$ cat config.mk
export PLATFORM = asap7
export DESIGN_NAME = shift_add_mul_ctrl_flat
export DESIGN_NICKNAME = d
export VERILOG_FILES = /design/src/rtl/shift_add_mul_ctrl_if.sv /design/src/rtl/shift_add_mul_ctrl.sv /design/src/flat_wrapper.sv
export SDC_FILE = /design/constraint.sdc
export NUM_CORES = 1
export LEC_CHECK = 0
export ABC_AREA = 1
export BUFFER_PORTS_ARGS = -buffer_cell BUFx4_ASAP7_75t_R
export CORE_MARGIN = 2
export CORE_UTILIZATION = 51
export CORNER = BC
export DETAILED_ROUTE_END_ITERATION = 8
export MAX_ROUTING_LAYER = M5
export PLACE_DENSITY_LB_ADDON = 0.15
export SLEW_MARGIN = 20
export SYNTH_ARGS = -nofsm -noshare
export SYNTH_HDL_FRONTEND = slang
export SYNTH_SLANG_ARGS = --single-unit
$ cat constraint.sdc
# times in ps, capacitances in fF
create_clock -name clk -period 175 [get_ports clk]
set_clock_uncertainty 15 [all_clocks]
set_input_delay 8.75 -clock clk [delete_from_list [all_inputs] [get_ports clk]]
set_output_delay 8.75 -clock clk [all_outputs]
set_load 2 [all_outputs]
$ cat src/rtl/shift_add_mul_ctrl_if.sv
`default_nettype none
// +----------------------------------------------------------------------+
// | shift_add_mul_ctrl_if : start/done handshake plus external adder bus |
// | Rev 1.0                                                              |
// +----------------------------------------------------------------------+
interface shift_add_mul_ctrl_if #(
  parameter int WIDTH = 16
);
  logic                 start;
  logic                 clr;
  logic [WIDTH-1:0]     a;
  logic [WIDTH-1:0]     b;
  logic                 busy;
  logic                 done;
  logic [2*WIDTH-1:0]   product;
  logic [WIDTH-1:0]     add_a;
  logic [WIDTH-1:0]     add_b;
  logic                 add_cin;
  logic [WIDTH-1:0]     add_sum;
  logic                 add_cout;

  // Requester side; it also hosts the ripple adder that closes the loop.
  modport master (
    output start, clr, a, b, add_sum, add_cout,
    input  busy, done, product, add_a, add_b, add_cin
  );

  modport slave (
    input  start, clr, a, b, add_sum, add_cout,
    output busy, done, product, add_a, add_b, add_cin
  );
endinterface
`default_nettype wire

$ cat src/rtl/shift_add_mul_ctrl.sv
`default_nettype none
// +----------------------------------------------------------------------+
// | shift_add_mul_ctrl : shift-add unsigned multiplier sequencer driving |
// | an external WIDTH-bit adder, one partial product per cycle. Rev 1.0  |
// +----------------------------------------------------------------------+
module shift_add_mul_ctrl #(
  parameter int WIDTH = 16
) (
  input  wire logic            clk,
  input  wire logic            rst_n,
  shift_add_mul_ctrl_if.slave  bus
);

  localparam int              CW          = (WIDTH > 1) ? $clog2(WIDTH) : 1;
  localparam logic [CW-1:0]   C_LAST_ITER = CW'(WIDTH - 1);

  typedef enum logic [1:0] {
    S_IDLE = 2'd0,
    S_CALC = 2'd1,
    S_DONE = 2'd2
  } state_t;

  state_t               r_state;
  logic [WIDTH-1:0]     r_mcand;
  logic [WIDTH-1:0]     r_p_hi;
  logic [WIDTH-1:0]     r_p_lo;
  logic [CW-1:0]        r_cnt;
  logic [2*WIDTH-1:0]   r_product;
  logic                 r_busy;
  logic                 r_done;

  logic                 w_calc;
  logic [2*WIDTH-1:0]   w_next_p;

  assign w_calc = (r_state == S_CALC);

  // Adder operands are forced to zero outside CALC so the adder stays quiet.
  assign bus.add_a   = w_calc ? r_p_hi : '0;
  assign bus.add_b   = (w_calc && r_p_lo[0]) ? r_mcand : '0;
  assign bus.add_cin = 1'b0;

  // Carry becomes the new MSB, so the full 2*WIDTH product never loses it.
  assign w_next_p = {bus.add_cout, bus.add_sum, r_p_lo[WIDTH-1:1]};

  assign bus.busy    = r_busy;
  assign bus.done    = r_done;
  assign bus.product = r_product;

  always_ff @(posedge clk or negedge rst_n) begin
    if (!rst_n) begin
      r_state   <= S_IDLE;
      r_mcand   <= '0;
      r_p_hi    <= '0;
      r_p_lo    <= '0;
      r_cnt     <= '0;
      r_product <= '0;
      r_busy    <= 1'b0;
      r_done    <= 1'b0;
    end else begin
      r_done <= 1'b0;
      if (bus.clr) begin
        r_state <= S_IDLE;
        r_cnt   <= '0;
        r_busy  <= 1'b0;
      end else begin
        case (r_state)
          S_IDLE: begin
            if (bus.start) begin
              r_mcand <= bus.a;
              r_p_lo  <= bus.b;
              r_p_hi  <= '0;
              r_cnt   <= '0;
              r_state <= S_CALC;
              r_busy  <= 1'b1;
            end
          end
          S_CALC: begin
            {r_p_hi, r_p_lo} <= w_next_p;
            r_cnt            <= r_cnt + CW'(1);
            if (r_cnt == C_LAST_ITER) begin
              r_product <= w_next_p;
              r_state   <= S_DONE;
              r_done    <= 1'b1;
            end
          end
          S_DONE: begin
            r_state <= S_IDLE;
            r_busy  <= 1'b0;
          end
          default: begin
            r_state <= S_IDLE;
            r_cnt   <= '0;
            r_busy  <= 1'b0;
          end
        endcase
      end
    end
  end

endmodule
`default_nettype wire

$ cat src/flat_wrapper.sv
// flat-port wrapper written by rule: the top's interface ports become plain ports
module shift_add_mul_ctrl_flat 
#(
  parameter int WIDTH = 16
)
  (clk, rst_n, bus_start, bus_clr, bus_a, bus_b, bus_add_sum, bus_add_cout, bus_busy, bus_done, bus_product, bus_add_a, bus_add_b, bus_add_cin);
  shift_add_mul_ctrl_if #(.WIDTH(WIDTH)) bus_i ();
  input  wire logic clk;
  input  wire logic rst_n;
  input wire logic [$bits(bus_i.start)-1:0] bus_start;
  input wire logic [$bits(bus_i.clr)-1:0] bus_clr;
  input wire logic [$bits(bus_i.a)-1:0] bus_a;
  input wire logic [$bits(bus_i.b)-1:0] bus_b;
  input wire logic [$bits(bus_i.add_sum)-1:0] bus_add_sum;
  input wire logic [$bits(bus_i.add_cout)-1:0] bus_add_cout;
  output wire logic [$bits(bus_i.busy)-1:0] bus_busy;
  output wire logic [$bits(bus_i.done)-1:0] bus_done;
  output wire logic [$bits(bus_i.product)-1:0] bus_product;
  output wire logic [$bits(bus_i.add_a)-1:0] bus_add_a;
  output wire logic [$bits(bus_i.add_b)-1:0] bus_add_b;
  output wire logic [$bits(bus_i.add_cin)-1:0] bus_add_cin;
  assign bus_i.start = bus_start;
  assign bus_i.clr = bus_clr;
  assign bus_i.a = bus_a;
  assign bus_i.b = bus_b;
  assign bus_i.add_sum = bus_add_sum;
  assign bus_i.add_cout = bus_add_cout;
  assign bus_busy = bus_i.busy;
  assign bus_done = bus_i.done;
  assign bus_product = bus_i.product;
  assign bus_add_a = bus_i.add_a;
  assign bus_add_b = bus_i.add_b;
  assign bus_add_cin = bus_i.add_cin;
  shift_add_mul_ctrl #(.WIDTH(WIDTH)) u_core (.clk(clk), .rst_n(rst_n), .bus(bus_i));
endmodule
Word-level counts from Yosys, hierarchy flattened:

Index checks and enable logic that the tools add are counted.

* ROM bits: 0
* logic and storage cells: 46
* latch bits: 0
* output and inout bits: 67
* RAM bits: 0
* input bits: 53
* register bits: 88
* memories: 0

* shifts and indexed selects: 0
* divide/modulo/power cells: 0
* $mul: 0
* equality and inequality tests: 8
* muxes and demuxes: 19
* reductions and logical operators: 9
* bitwise gates (word level): 1
* magnitude comparators: 0
* add/sub/neg operators: 1

Operators by type and width (number)
* 16-bit two-way mux: 4
* 16-bit one-hot mux with 2 select lines: 2
* 4-bit one-hot mux with 3 select lines: 1
* 3-bit AND reduction: 3
* 4-bit two-way mux: 2
* 2-bit two-way mux: 3
* 2-bit != test (second input constant): 3
* 3-bit != test (second input constant): 2
* 2-bit AND reduction: 3
* 1-bit two-way mux: 5
* 4-bit by 1-bit adder with 4-bit output (second input constant): 1
* 4-bit equality test (second input constant): 1
* 2-bit one-hot mux with 2 select lines: 1
* 2-bit by 1-bit equality test with 1-bit output (second input constant): 1
* 2-bit equality test (second input constant): 1
* 2-bit logical NOT: 1
* 1-bit one-hot mux with 2 select lines: 1
* 2-bit nonzero test: 1
* 1-bit logical AND: 1
* 1-bit NOT: 1

Depth between registers and ports, before layout:

Gate-level depths: netlist (run 1).

* depth after elaboration: 4
* depth in mapped cells: 7
* gate-level depth less buffers: 5

Least setup slack after synthesis (run 1):

Ideal clock, no wire load.

* path kind: reg2reg
* start point: register u_core.r_cnt[0]
* end point: register u_core.r_product[23] (netlist: u_core.bus.product[23])
* clock period less this slack: 189.6 ps
* stages on the path, launching flop included: 6
* slack: -14.6 ps
* data required time: 145.0 ps
* library setup time: 15.0 ps
* arrival: 159.6 ps
* buffers on the path: 1
* cell sequence: DFFASRHQNx1 > NOR2x2 > NAND2x2 > BUFx2 > NOR3x1 > NOR2x1

* word-level cells in the longest chain between the ends: 2

Ends and longest elaborated chain
* start, declared: RTL line shift_add_mul_ctrl.sv:27 `logic [CW-1:0] r_cnt;`
* start signal, assigned: RTL line shift_add_mul_ctrl.sv:79 `r_cnt <= r_cnt + CW'(1);`
* 4-bit equality test: RTL line shift_add_mul_ctrl.sv:80 `if (r_cnt == C_LAST_ITER) begin`
* 3-bit AND reduction (no source line)
* end signal, assigned: RTL line shift_add_mul_ctrl.sv:81 `r_product <= w_next_p;`
* end, declared: RTL line shift_add_mul_ctrl.sv:28 `logic [2*WIDTH-1:0] r_product;`

No other way between the ends.
A chain may end at the register's enable or synchronous reset.

Final worst setup path (run 1):

* start point: register u_core.r_state[0]
* end point: output bus_add_b[3]

* word-level cells in the longest chain between the ends: 3

Ends and longest elaborated chain
* start, declared: RTL line shift_add_mul_ctrl.sv:23 `state_t r_state;`
* start signal, assigned: RTL line shift_add_mul_ctrl.sv:51 `r_state <= S_IDLE;`
* start signal, assigned: RTL line shift_add_mul_ctrl.sv:62 `r_state <= S_IDLE;`
* start signal, assigned: RTL line shift_add_mul_ctrl.sv:73 `r_state <= S_CALC;`
* 2-bit by 1-bit equality test with 1-bit output: RTL line shift_add_mul_ctrl.sv:35 `assign w_calc = (r_state == S_CALC);`
* 1-bit logical AND: RTL line shift_add_mul_ctrl.sv:39 `assign bus.add_b = (w_calc && r_p_lo[0]) ? r_mcand : '0;`
* 16-bit two-way mux: RTL line shift_add_mul_ctrl.sv:39
* end, declared: RTL line flat_wrapper.sv:20 `output wire logic [$bits(bus_i.add_b)-1:0] bus_add_b;`

No other way between the ends.

==> results_dict.tcl, run 1 <==
set metrics [dict create \
    fin_crit_sh_pct 120 \
    whs_ps 3.99 \
    cts_sinks 88 \
    setup_slack_ps -35.4 \
    fin_area_sq_um 113 \
    wire_per_inst_um 1.96 \
    cts_buffer_depth 2 \
    rows 43 \
    vias_per_cell 6.07 \
    wl_m3_um 1050 \
    cpPeakStageDelay_ps 54 \
    synth_top_area_cell "DFFASRHQNx1" \
    min_delay_worst_endpoint "u_core.bus.product[22]" \
    syn_to_final_growth_pct 53.6 \
    fin_crit_ps 210 \
    p_comb_share_pct 35.8 \
    violations "setup timing" \
    dr_wl_m4_um 224 \
    grt_usage_pct 11.7 \
    top_usage_layer "M3" \
    start_util_pct 53.3 \
    ant_nets 0 \
    die_x_um 16.0 \
    ir_drop_v 0.00626 \
    power.internal_w 0.00116 \
    gp_congestion 0.588 \
    cts-root-buf "BUFx4" \
    syn_area_sq_um 73.8 \
    grt_overflow 0 \
    die_area_sq_um 257 \
    place_area_sq_um 94.2 \
    p_switching_w 0.000654 \
    num_vias 6287 \
    crit_buf_inv 4 \
    gr-usage-m2_pct 18.1 \
    path_cells "INVx5 -> NAND2x2 -> INVx3 -> BUFx6f -> AND3x1 -> BUFx4f" \
    drive_gt1_share_pct 45.1 \
    critPathCaptureType "output pin" \
    hold_viol_final 0 \
    ys_types 27 \
    fin_util_pct 81.8 \
    hp-class "in -> reg" \
    drt_pre_antenna_iters 4 \
    pwr_density_cell_mw_per_mm2 16000 \
    core_sq_um 139 \
    swShare_pct 36.1 \
    port_buffers 118 \
    timing.rr.start "u_core.r_state[0]" \
    max-slew-margin-rel_pct 50.3 \
    r2r_cells 8 \
    outcome "finished, violations left" \
    crit_slowest_cell "DFFASRHQNx1" \
    r2r_slack_ps -21 \
    setup_viol 100 \
    path_class "reg -> out" \
    htreeDepth 3 \
    final_cell_mix "BUFx2 (177), BUFx4 (99), DFFASRHQNx1 (88), TIEHIx1 (88), INVx1 (86)" \
    rsz0062_at_grt "yes" \
    p_leak_nw 61.7 \
    grt_pass1_wl_um 3000 \
    total_power_w 0.00181 \
    crit_required_ps 151 \
    io_pins 120 \
    pwr-share-seq_pct 39.4 \
    nets 998 \
    slew_violations 0 \
    drt-m2-wl_um 651 \
    clk_latency_ps 48 \
    yosysWarnings 1 \
    diodes 0 \
    clock_power_share_pct 24.8 \
    worst_pin_slew_ps 159 \
    grt_use_m3_pct 19.2 \
    cp_top_family "flip-flops" \
    max_freq_ghz 4.75 \
    hold_depth 6 \
    hpwl_um 1260 \
    synth-seq-cells 88 \
    cts_buffers 9 \
    arrival_ps 187 \
    drtIter0Drc 144 \
    maxCapViolCount 0 \
    syn_inst 521 \
    grt_pass1_vias 6011 \
    finalSetupTns_ps -1662 \
    timing.rr.end "u_core.r_cnt[3]" \
    synth.avg_cell_area_sq_um 0.142 \
    die_h_um 16.0 \
    seq_area_frac_synth_pct 45.2 \
    gr-usage-m4_pct 3.36 \
    drc 0 \
    cts_tree "done" \
    grt_max_degree 45 \
    drt-total-wl_um 2020 \
    clk_pin_slew_ps 18 \
    yosysTopAreaCellShare_pct 45.2 \
    cp_max_fo 8 \
    min_from "bus_add_sum[7]" \
    start_kind "flip-flop" \
    synth_area_leaders "DFFASRHQNx1 (45%), NOR2x1 (10%), AOI21x1 (7.9%)" \
    final_common_cell "BUFx2" \
]
## registers in the layout, summed over array words and instances (netlist names)
name and count:
u_core.bus.product 32, u_core.r_mcand 16, u_core.r_p_hi 16, u_core.r_p_lo 16
u_core.r_cnt 4, u_core.r_state 2, u_core.bus.busy 1, u_core.bus.done 1
## logic make-up after synthesis
group / count (synthesis) / share of synthesized area (%)
XOR/XNOR: 2 / 0.435
buffers and inverters: 128 / 10.3
AO/OA/AOI/OAI: 119 / 17.9
AND/OR/NAND/NOR: 182 / 26.1
other: 2 / 0.119
flip-flops: 88 / 45.2
## power by group through the flow
stage               registers (W)  clock network (W)  logic [W]
global route             0.000717           0.000471   0.000671
detailed placement       0.000718                  0   0.000486
floorplan                0.000709                  0   0.000334
CTS                      0.000704           0.000447   0.000601
global placement         0.000717                  0   0.000481
finish                   0.000713           0.000449   0.000648
## timing repair
action                                  in CTS  in global routing
hold buffers                               170                  3
hold endpoints to repair                   137                  3
endpoints found under the setup margin      36                113
setup buffers                                7                  8
gates cloned                                 2                  9
resized for setup                           53                 47
pin swaps                                   53                  4
## per-stage QoR
step,std cells,setup slack [ps]
2_1_floorplan,608,-2.14
4_1_cts,1018,-33.4
6_report,1035,-35.4
3_3_place_gp,824,3.17
3_5_place_dp,824,0.590
5_1_grt,1035,-41.3
## synthesized netlist by cell type (all sizes together)
cell        n
AOI21      50
XNOR2       1
OA21       16
OAI21      35
TIELO       1
NAND3       3
NOR2       89
DFFASRHQN  88
AO21       17
OR4        15
TIEHI       1
NOR3       32
NAND2      27
XOR2        1
INV        92
BUF        36
OAI22       1
AND3       16
## area by class of cell
| class | count | area, sq um |
|---|---|---|
| inverter | 92 | 4.21 |
| sequential | 88 | 33.4 |
| tie | 89 | 3.89 |
| multi-input combinational | 303 | 33.8 |
| clock buffer | 15 | 1.56 |
| timing repair buffer | 362 | 34.0 |
| fill | 591 | 25.2 |
| tap | 86 | 2.51 |
## routing by layer
metal	part of all wire, %	vias up
M3	52	473
M2	32	3314
M7	0	-
M1	-	2394
M6	0	0
M4	11	106
M5	5.0	0
## worst max path at each step
stage                     slack [ps]                    end         startpoint  cells after the start
after floorplan                   -2  u_core.bus.product[2]    u_core.r_cnt[0]                      6
after global placement             3          bus_add_b[15]  u_core.r_state[0]                      6
after detailed placement         0.6          bus_add_b[12]  u_core.r_state[0]                      6
after CTS                        -33           bus_add_b[6]  u_core.r_state[0]                      6
after global routing             -41           bus_add_b[3]  u_core.r_state[0]                      6
final                            -35           bus_add_b[3]  u_core.r_state[0]                      6
## worst register-to-register path, delay by kind of cell, from the launching register on
| kind | cells | stage delay, ps |
|---|---|---|
| flops | 1 | 54 |
| simple gates | 3 | 40 |
| compound gates | 1 | 10 |
| buf+inv | 4 | 63 |
(Power assumes the default switching activity.)
==> inputs of run 2 (changes only) <==
clock period = 187 ps   (was 175 ps; I/O delays follow)
==> run 2 against run 1 <==
Against the previous run: the flow still finishes with violations (setup timing); setup slack gained 8.0 ps; die area unchanged; power decreased by 5.2%; final area decreased by 2.8%; global-route usage fell by 0.50 points; critical path depth stayed put; sequential share of layout area grew 0.84 points; worst hold slack got worse by 2.6 ps; via count down 5.1%; routed wire length is 9.4% lower; count of clock-buffer cells in the layout shrank 2; core utilization fell by 2.3 points; largest power group unchanged.
==> results_dict.tcl, run 2 (synthesis results as in run 1) <==
set metrics [dict create \
    violations "setup timing" \
    drive_gt1_share_pct 42.3 \
    pwr_density_cell_mw_per_mm2 15600 \
    syn_to_final_growth_pct 49.3 \
    path_class "reg -> out" \
    nFillCells 649 \
    grt_use_m3_pct 18.4 \
    drtIter0Drc 141 \
    final_common_cell "BUFx2" \
    critPathCaptureType "output pin" \
    die_x_um 16.0 \
    drt-m2-wl_um 611 \
    pre_cts_ws_ps 1.31 \
    core_sq_um 139 \
    wire_per_inst_um 1.81 \
    cts_buffers 9 \
    setup_viol 35 \
    cts_buffer_depth 2 \
    max_freq_ghz 4.66 \
    max-slew-margin-rel_pct 62.9 \
    dr_wl_m4_um 150 \
    htreeDepth 3 \
    p_leak_nw 57.7 \
    total_power_w 0.00172 \
    drt_pre_antenna_iters 4 \
    min_from "bus_add_sum[2]" \
    rsz0062_at_grt "yes" \
    drc 0 \
    io_pins 120 \
    drt-total-wl_um 1830 \
    vias_per_cell 5.88 \
    hp-class "in -> reg" \
    gr-usage-m2_pct 17.3 \
    timing.rr.end "u_core.r_p_lo[12]" \
    outcome "finished, violations left" \
    final_cell_mix "BUFx2 (176), BUFx4 (103), DFFASRHQNx1 (88), TIEHIx1 (88), INVx1 (86)" \
    maxCapViolCount 0 \
    wl_m3_um 971 \
    top_usage_layer "M3" \
    cts_sinks 88 \
    die_h_um 16.0 \
    crit_required_ps 163 \
    timing.rr.start "u_core.r_state[0]" \
    port_buffers 118 \
    min_delay_worst_endpoint "u_core.bus.product[17]" \
    gr-usage-m4_pct 2.70 \
    hold_depth 6 \
    hold_viol_final 0 \
    grt_pass1_wl_um 2890 \
    worst_pin_slew_ps 119 \
    clk_pin_slew_ps 21 \
    fin_crit_sh_pct 115 \
    arrival_ps 190 \
    ir_drop_v 0.00691 \
    cts_tree "done" \
    grt_max_degree 37 \
    grt_usage_pct 11.2 \
    fin_util_pct 79.5 \
    clk_latency_ps 49 \
    cp_max_fo 8 \
    diodes 0 \
    cts-root-buf "BUFx4" \
    cpPeakStageDelay_ps 55 \
    hpwl_um 1230 \
    cp_top_family "flip-flops" \
    gp_congestion 0.597 \
    slew_violations 0 \
    r2r_cells 6 \
    die_area_sq_um 257 \
    r2r_slack_ps -0.5 \
    grt_overflow 0 \
    whs_ps 1.42 \
    fin_crit_ps 214 \
    crit_slowest_cell "DFFASRHQNx1" \
    rows 43 \
    path_cells "INVx5 -> NAND2x2 -> INVx3 -> BUFx6f -> AND3x1 -> BUFx4f" \
    crit_buf_inv 4 \
    nets 977 \
    num_vias 5964 \
    grt_pass1_vias 5741 \
    largest_register_ff_count 32 \
    start_util_pct 53.3 \
    setup_slack_ps -27.4 \
    ant_nets 0 \
    start_kind "flip-flop" \
]
run 2: cell types whose count changed in the layout (fill, tap and decap cells not counted), moves of 3 or more:
cell / before / now
BUFx3: 30 / 22
BUFx6f: 37 / 15
BUFx4: 99 / 103
NOR2x2: 19 / 6
NOR2x1: 70 / 83
BUFx12: 0 / 3
run 2: worst max-delay path by stage:
stage | start | endpoint | slack, ps | cells after the start
floorplan | u_core.r_cnt[0] | u_core.bus.product[3] | 5 | 5
global placement | u_core.r_state[1] | u_core.r_mcand[0] | 4 | 6
detailed placement | u_core.r_state[1] | u_core.r_mcand[0] | 1 | 6
CTS | u_core.r_state[0] | bus_add_b[6] | -27 | 6
global route | u_core.r_state[0] | bus_add_b[6] | -34 | 6
finish | u_core.r_state[0] | bus_add_b[6] | -27 | 6
run 2: area by class of cell:
class / count / area, sq um / area share [%]
timing repair buffer: 341 / 31.4 / 28.5
inverter: 92 / 4.18 / 3.80
multi-input combinational: 303 / 33.0 / 29.9
clock buffer: 13 / 1.69 / 1.53
clock inverter: 3 / 0.248 / 0.225
sequential: 88 / 33.4 / 30.3
tie: 89 / 3.89 / 3.53
tap: 86 / 2.51 / 2.28
run 2: power by group:
group	leakage (nW)	switching, W	internal (W)
registers	9.52	0.0000708	0.000587
logic	46.6	0.000285	0.000282
clock network	1.59	0.000252	0.000239
total	57.7	0.000608	0.00111
run 2: tightest hold or removal path, stage by stage:
cell and delay, ps:
BUFx2 11, BUFx2 12, BUFx4 17, BUFx2 14
NOR3x1 9, NOR2x1 7
run 2: layer usage:
metal / vias up / share of wire, %
M1: 2354 / -
M2: 3197 / 33
M3: 326 / 53
M4: 87 / 8.2
M5: 0 / 5.4
M6: 0 / 0
M7: - / 0
run 2: metrics by stage:
step / setup TNS (ps) / area (sq um) / std cells
after floorplan: 0 / 77.6 / 608
after global placement: 0 / 92.2 / 807
final: -697 / 110 / 1015
after global routing: -941 / 110 / 1015
after CTS: -724 / 108 / 998
after detailed placement: 0 / 92.2 / 807
run 2: repair_timing:
action	in CTS	in global routing
gates cloned	2	3
pin swaps	1	2
setup endpoints to repair	45	93
hold buffers	167	8
resized for setup	36	24
setup buffers	6	6
endpoints found under the hold margin	159	8
==> inputs of run 3 (changes only) <==
ABC_AREA = not set   (was 1)
CORE_UTILIZATION = 49   (was 51)
==> run 3 against run 2 <==
Against the previous run: the flow still finishes with violations (setup timing); critical path depth stayed put; synthesized area is 16% lower; final area is 5.8% lower; via count is 0.82% higher; core utilization is 6.8 points higher; power is 0.87% higher; register-to-register slack worse by 19 ps; critical path type unchanged; highest routed layer unchanged.
==> results_dict.tcl, run 3 <==
set metrics [dict create \
    num_vias 6013 \
    die_h_um 15.2 \
    vias_per_cell 6.35 \
    drc 0 \
    drt-total-wl_um 2020 \
    drt_pre_antenna_iters 4 \
    htreeDepth 3 \
    crit_slowest_cell "DFFASRHQNx1" \
    fin_crit_ps 218 \
    grt_usage_pct 12.8 \
    synth.most_common_cell "DFFASRHQNx1" \
    clk_latency_ps 48 \
    cpPeakStageDelay_ps 48 \
    gp_congestion 0.647 \
    ys_types 24 \
    ys_top_cells_by_count "DFFASRHQNx1 (88), INVx1 (75), AO21x1 (51)" \
    die_area_sq_um 232 \
    max_freq_ghz 4.58 \
    cts-root-buf "BUFx4" \
    io_pins 120 \
    hpwl_um 1120 \
    die_x_um 15.2 \
    final_cell_mix "BUFx2 (178), BUFx4 (95), DFFASRHQNx1 (88), TIEHIx1 (88), INVx1 (72)" \
    start_util_pct 51.4 \
    grt_pass1_vias 5524 \
    syn_to_final_growth_pct 68.0 \
    p_leak_nw 65.4 \
    path_cells "INVx2 -> BUFx3 -> OR3x1 -> BUFx6f -> NOR2x1 -> BUFx4f" \
    path_class "reg -> out" \
    seq_area_sq_um 33.4 \
    ir_drop_v 0.0106 \
    outcome "finished, violations left" \
    critPathCaptureType "output pin" \
    violations "setup timing" \
    synth_area_leaders "DFFASRHQNx1 (54%), AO21x1 (7.2%), AOI21x1 (5.9%)" \
    slew_violations 0 \
    finalSetupTns_ps -1451 \
    dp.cells 724 \
    setup_slack_ps -31.3 \
    grt_pass1_wl_um 2870 \
    clk_pin_slew_ps 19 \
    cts_tree "done" \
    yosysTopAreaCellShare_pct 54.0 \
    synth-seq-cells 88 \
    synth_top_flop_cell "DFFASRHQNx1" \
    hold_viol_final 0 \
    final_common_cell "BUFx2" \
    rows 40 \
    syn_area_sq_um 61.8 \
    crit_buf_inv 4 \
    hp-class "in -> reg" \
    worst_pin_slew_ps 162 \
    nets 916 \
    ant_nets 0 \
    syn_inst 432 \
    grt_max_degree 48 \
    yosysWarnings 1 \
    drive_gt1_share_pct 51.8 \
    rsz0062_at_grt "yes" \
    cp_max_fo 8 \
    nFillCells 435 \
    arrival_ps 194 \
    crit_required_ps 163 \
    seq_area_frac_synth_pct 54.0 \
    pre_cts_ws_ps -8.49 \
    cp_top_family "buffers and inverters" \
    largest_register_ff_count 32 \
    fin_crit_sh_pct 117 \
    pwr_density_cell_mw_per_mm2 16700 \
    wire_per_inst_um 2.13 \
    multi_input_area_sq_um 23.8 \
    drtIter0Drc 189 \
    port_buffers 118 \
    grt_overflow 0 \
    async_reset_ff_share_pct 100 \
    start_kind "flip-flop" \
    cts_buffers 9 \
    maxCapViolCount 0 \
    synth_top_area_cell "DFFASRHQNx1" \
    diodes 0 \
    setup_viol 115 \
    cts_buffer_depth 2 \
    stdcell_count 947 \
    cts_sinks 88 \
    max-slew-margin-rel_pct 49.5 \
    core_sq_um 120 \
    synth.avg_cell_area_sq_um 0.143 \
]
-- run 3: cell types whose count changed in the layout (fill, tap and decap cells not counted), moves of 17 or more --
cell and change:
AND2x4 +17, OA211x2 +17, NOR3x1 -32, NAND2x1 -22, BUFx6f +22, NOR2x1 -55, AND3x1 +17, AOI21x1 -19
OR3x1 +18, AO21x1 +34, OAI21x1 -30, AND2x2 +19
-- run 3: final cells by class --
type,count,share of cell area (%)
flip-flops and latches,88,32.1
repair buffers,364,33.9
tie cells,89,3.75
clock buffers,13,1.42
multi-input cells,235,23.0
well taps,80,2.25
inverters,76,3.37
clock inverters,2,0.155
-- run 3: through the flow --
step | hold slack, ps | instance area, sq um | utilization [%] | power [W]
finish | 1.38 | 104 | 86.4 | 0.00173
global route | -0.168 | 104 | 86.4 | 0.00178
CTS | -13.3 | 99.8 | 83.1 | 0.00168
detailed placement | 13.7 | 81.9 | 68.1 | 0.00116
global placement | 13.3 | 81.9 | 68.1 | 0.00115
floorplan | -22.6 | 66.1 | - | 0.00101
-- run 3: tightest hold or removal path, delay by kind of cell --
kind            cells  cell delay, ps
buf+inv             4              44
compound gates      2              24
-- run 3: power breakdown --
group / leakage (nW) / total [W] / switching, W / internal (W)
Combinational: 54.0 / 0.000569 / 0.000250 / 0.000319
Clock: 1.27 / 0.000429 / 0.000234 / 0.000195
Sequential: 10.2 / 0.000733 / 0.0000736 / 0.000659
-- run 3: final timing paths --
| kind | cells past startpoint | slack, ps | start | to |
|---|---|---|---|---|
| max | 6 | -31 | u_core.r_state[1] | bus_add_b[1] |
| min | 6 | 1 | bus_b[6] | u_core.r_p_lo[6] |
| max reg2reg | 7 | -19 | u_core.r_state[0] | u_core.bus.product[17] |
| min reg2reg | 1 | 25 | u_core.r_p_lo[0] | u_core.r_p_lo[0] |
| max in group asynchronous | 6 | 82 | rst_n | u_core.r_p_hi[2] |
| min in group asynchronous | 6 | 8 | rst_n | u_core.r_mcand[1] |
-- run 3: repair_timing --
action	in CTS	in global routing
cloned	10	8
hold buffers	154	22
hold endpoints to repair	135	12
setup buffers	13	6
pin swaps	9	31
gates resized for setup	102	39
endpoints found under the setup margin	88	117
-- run 3: cell families after synthesis --
| kind of cell | Yosys count | share of synthesized area (%) |
|---|---|---|
| AND/OR/NAND/NOR | 127 | 18.1 |
| AO/OA/AOI/OAI | 108 | 18.1 |
| buffers and inverters | 107 | 9.58 |
| flip-flops | 88 | 54.0 |
| other | 2 | 0.142 |
-- run 3: layer usage --
metal	wire [um]	vias to the layer above	part of all wire (%)	track usage [%]
M5	112	0	5.5	3.77
M1	-	2153	-	-
M7	0	-	0	-
M2	613	3210	30	20.0
M6	0	0	0	-
M3	1060	556	52	21.0
M4	240	94	12	2.85
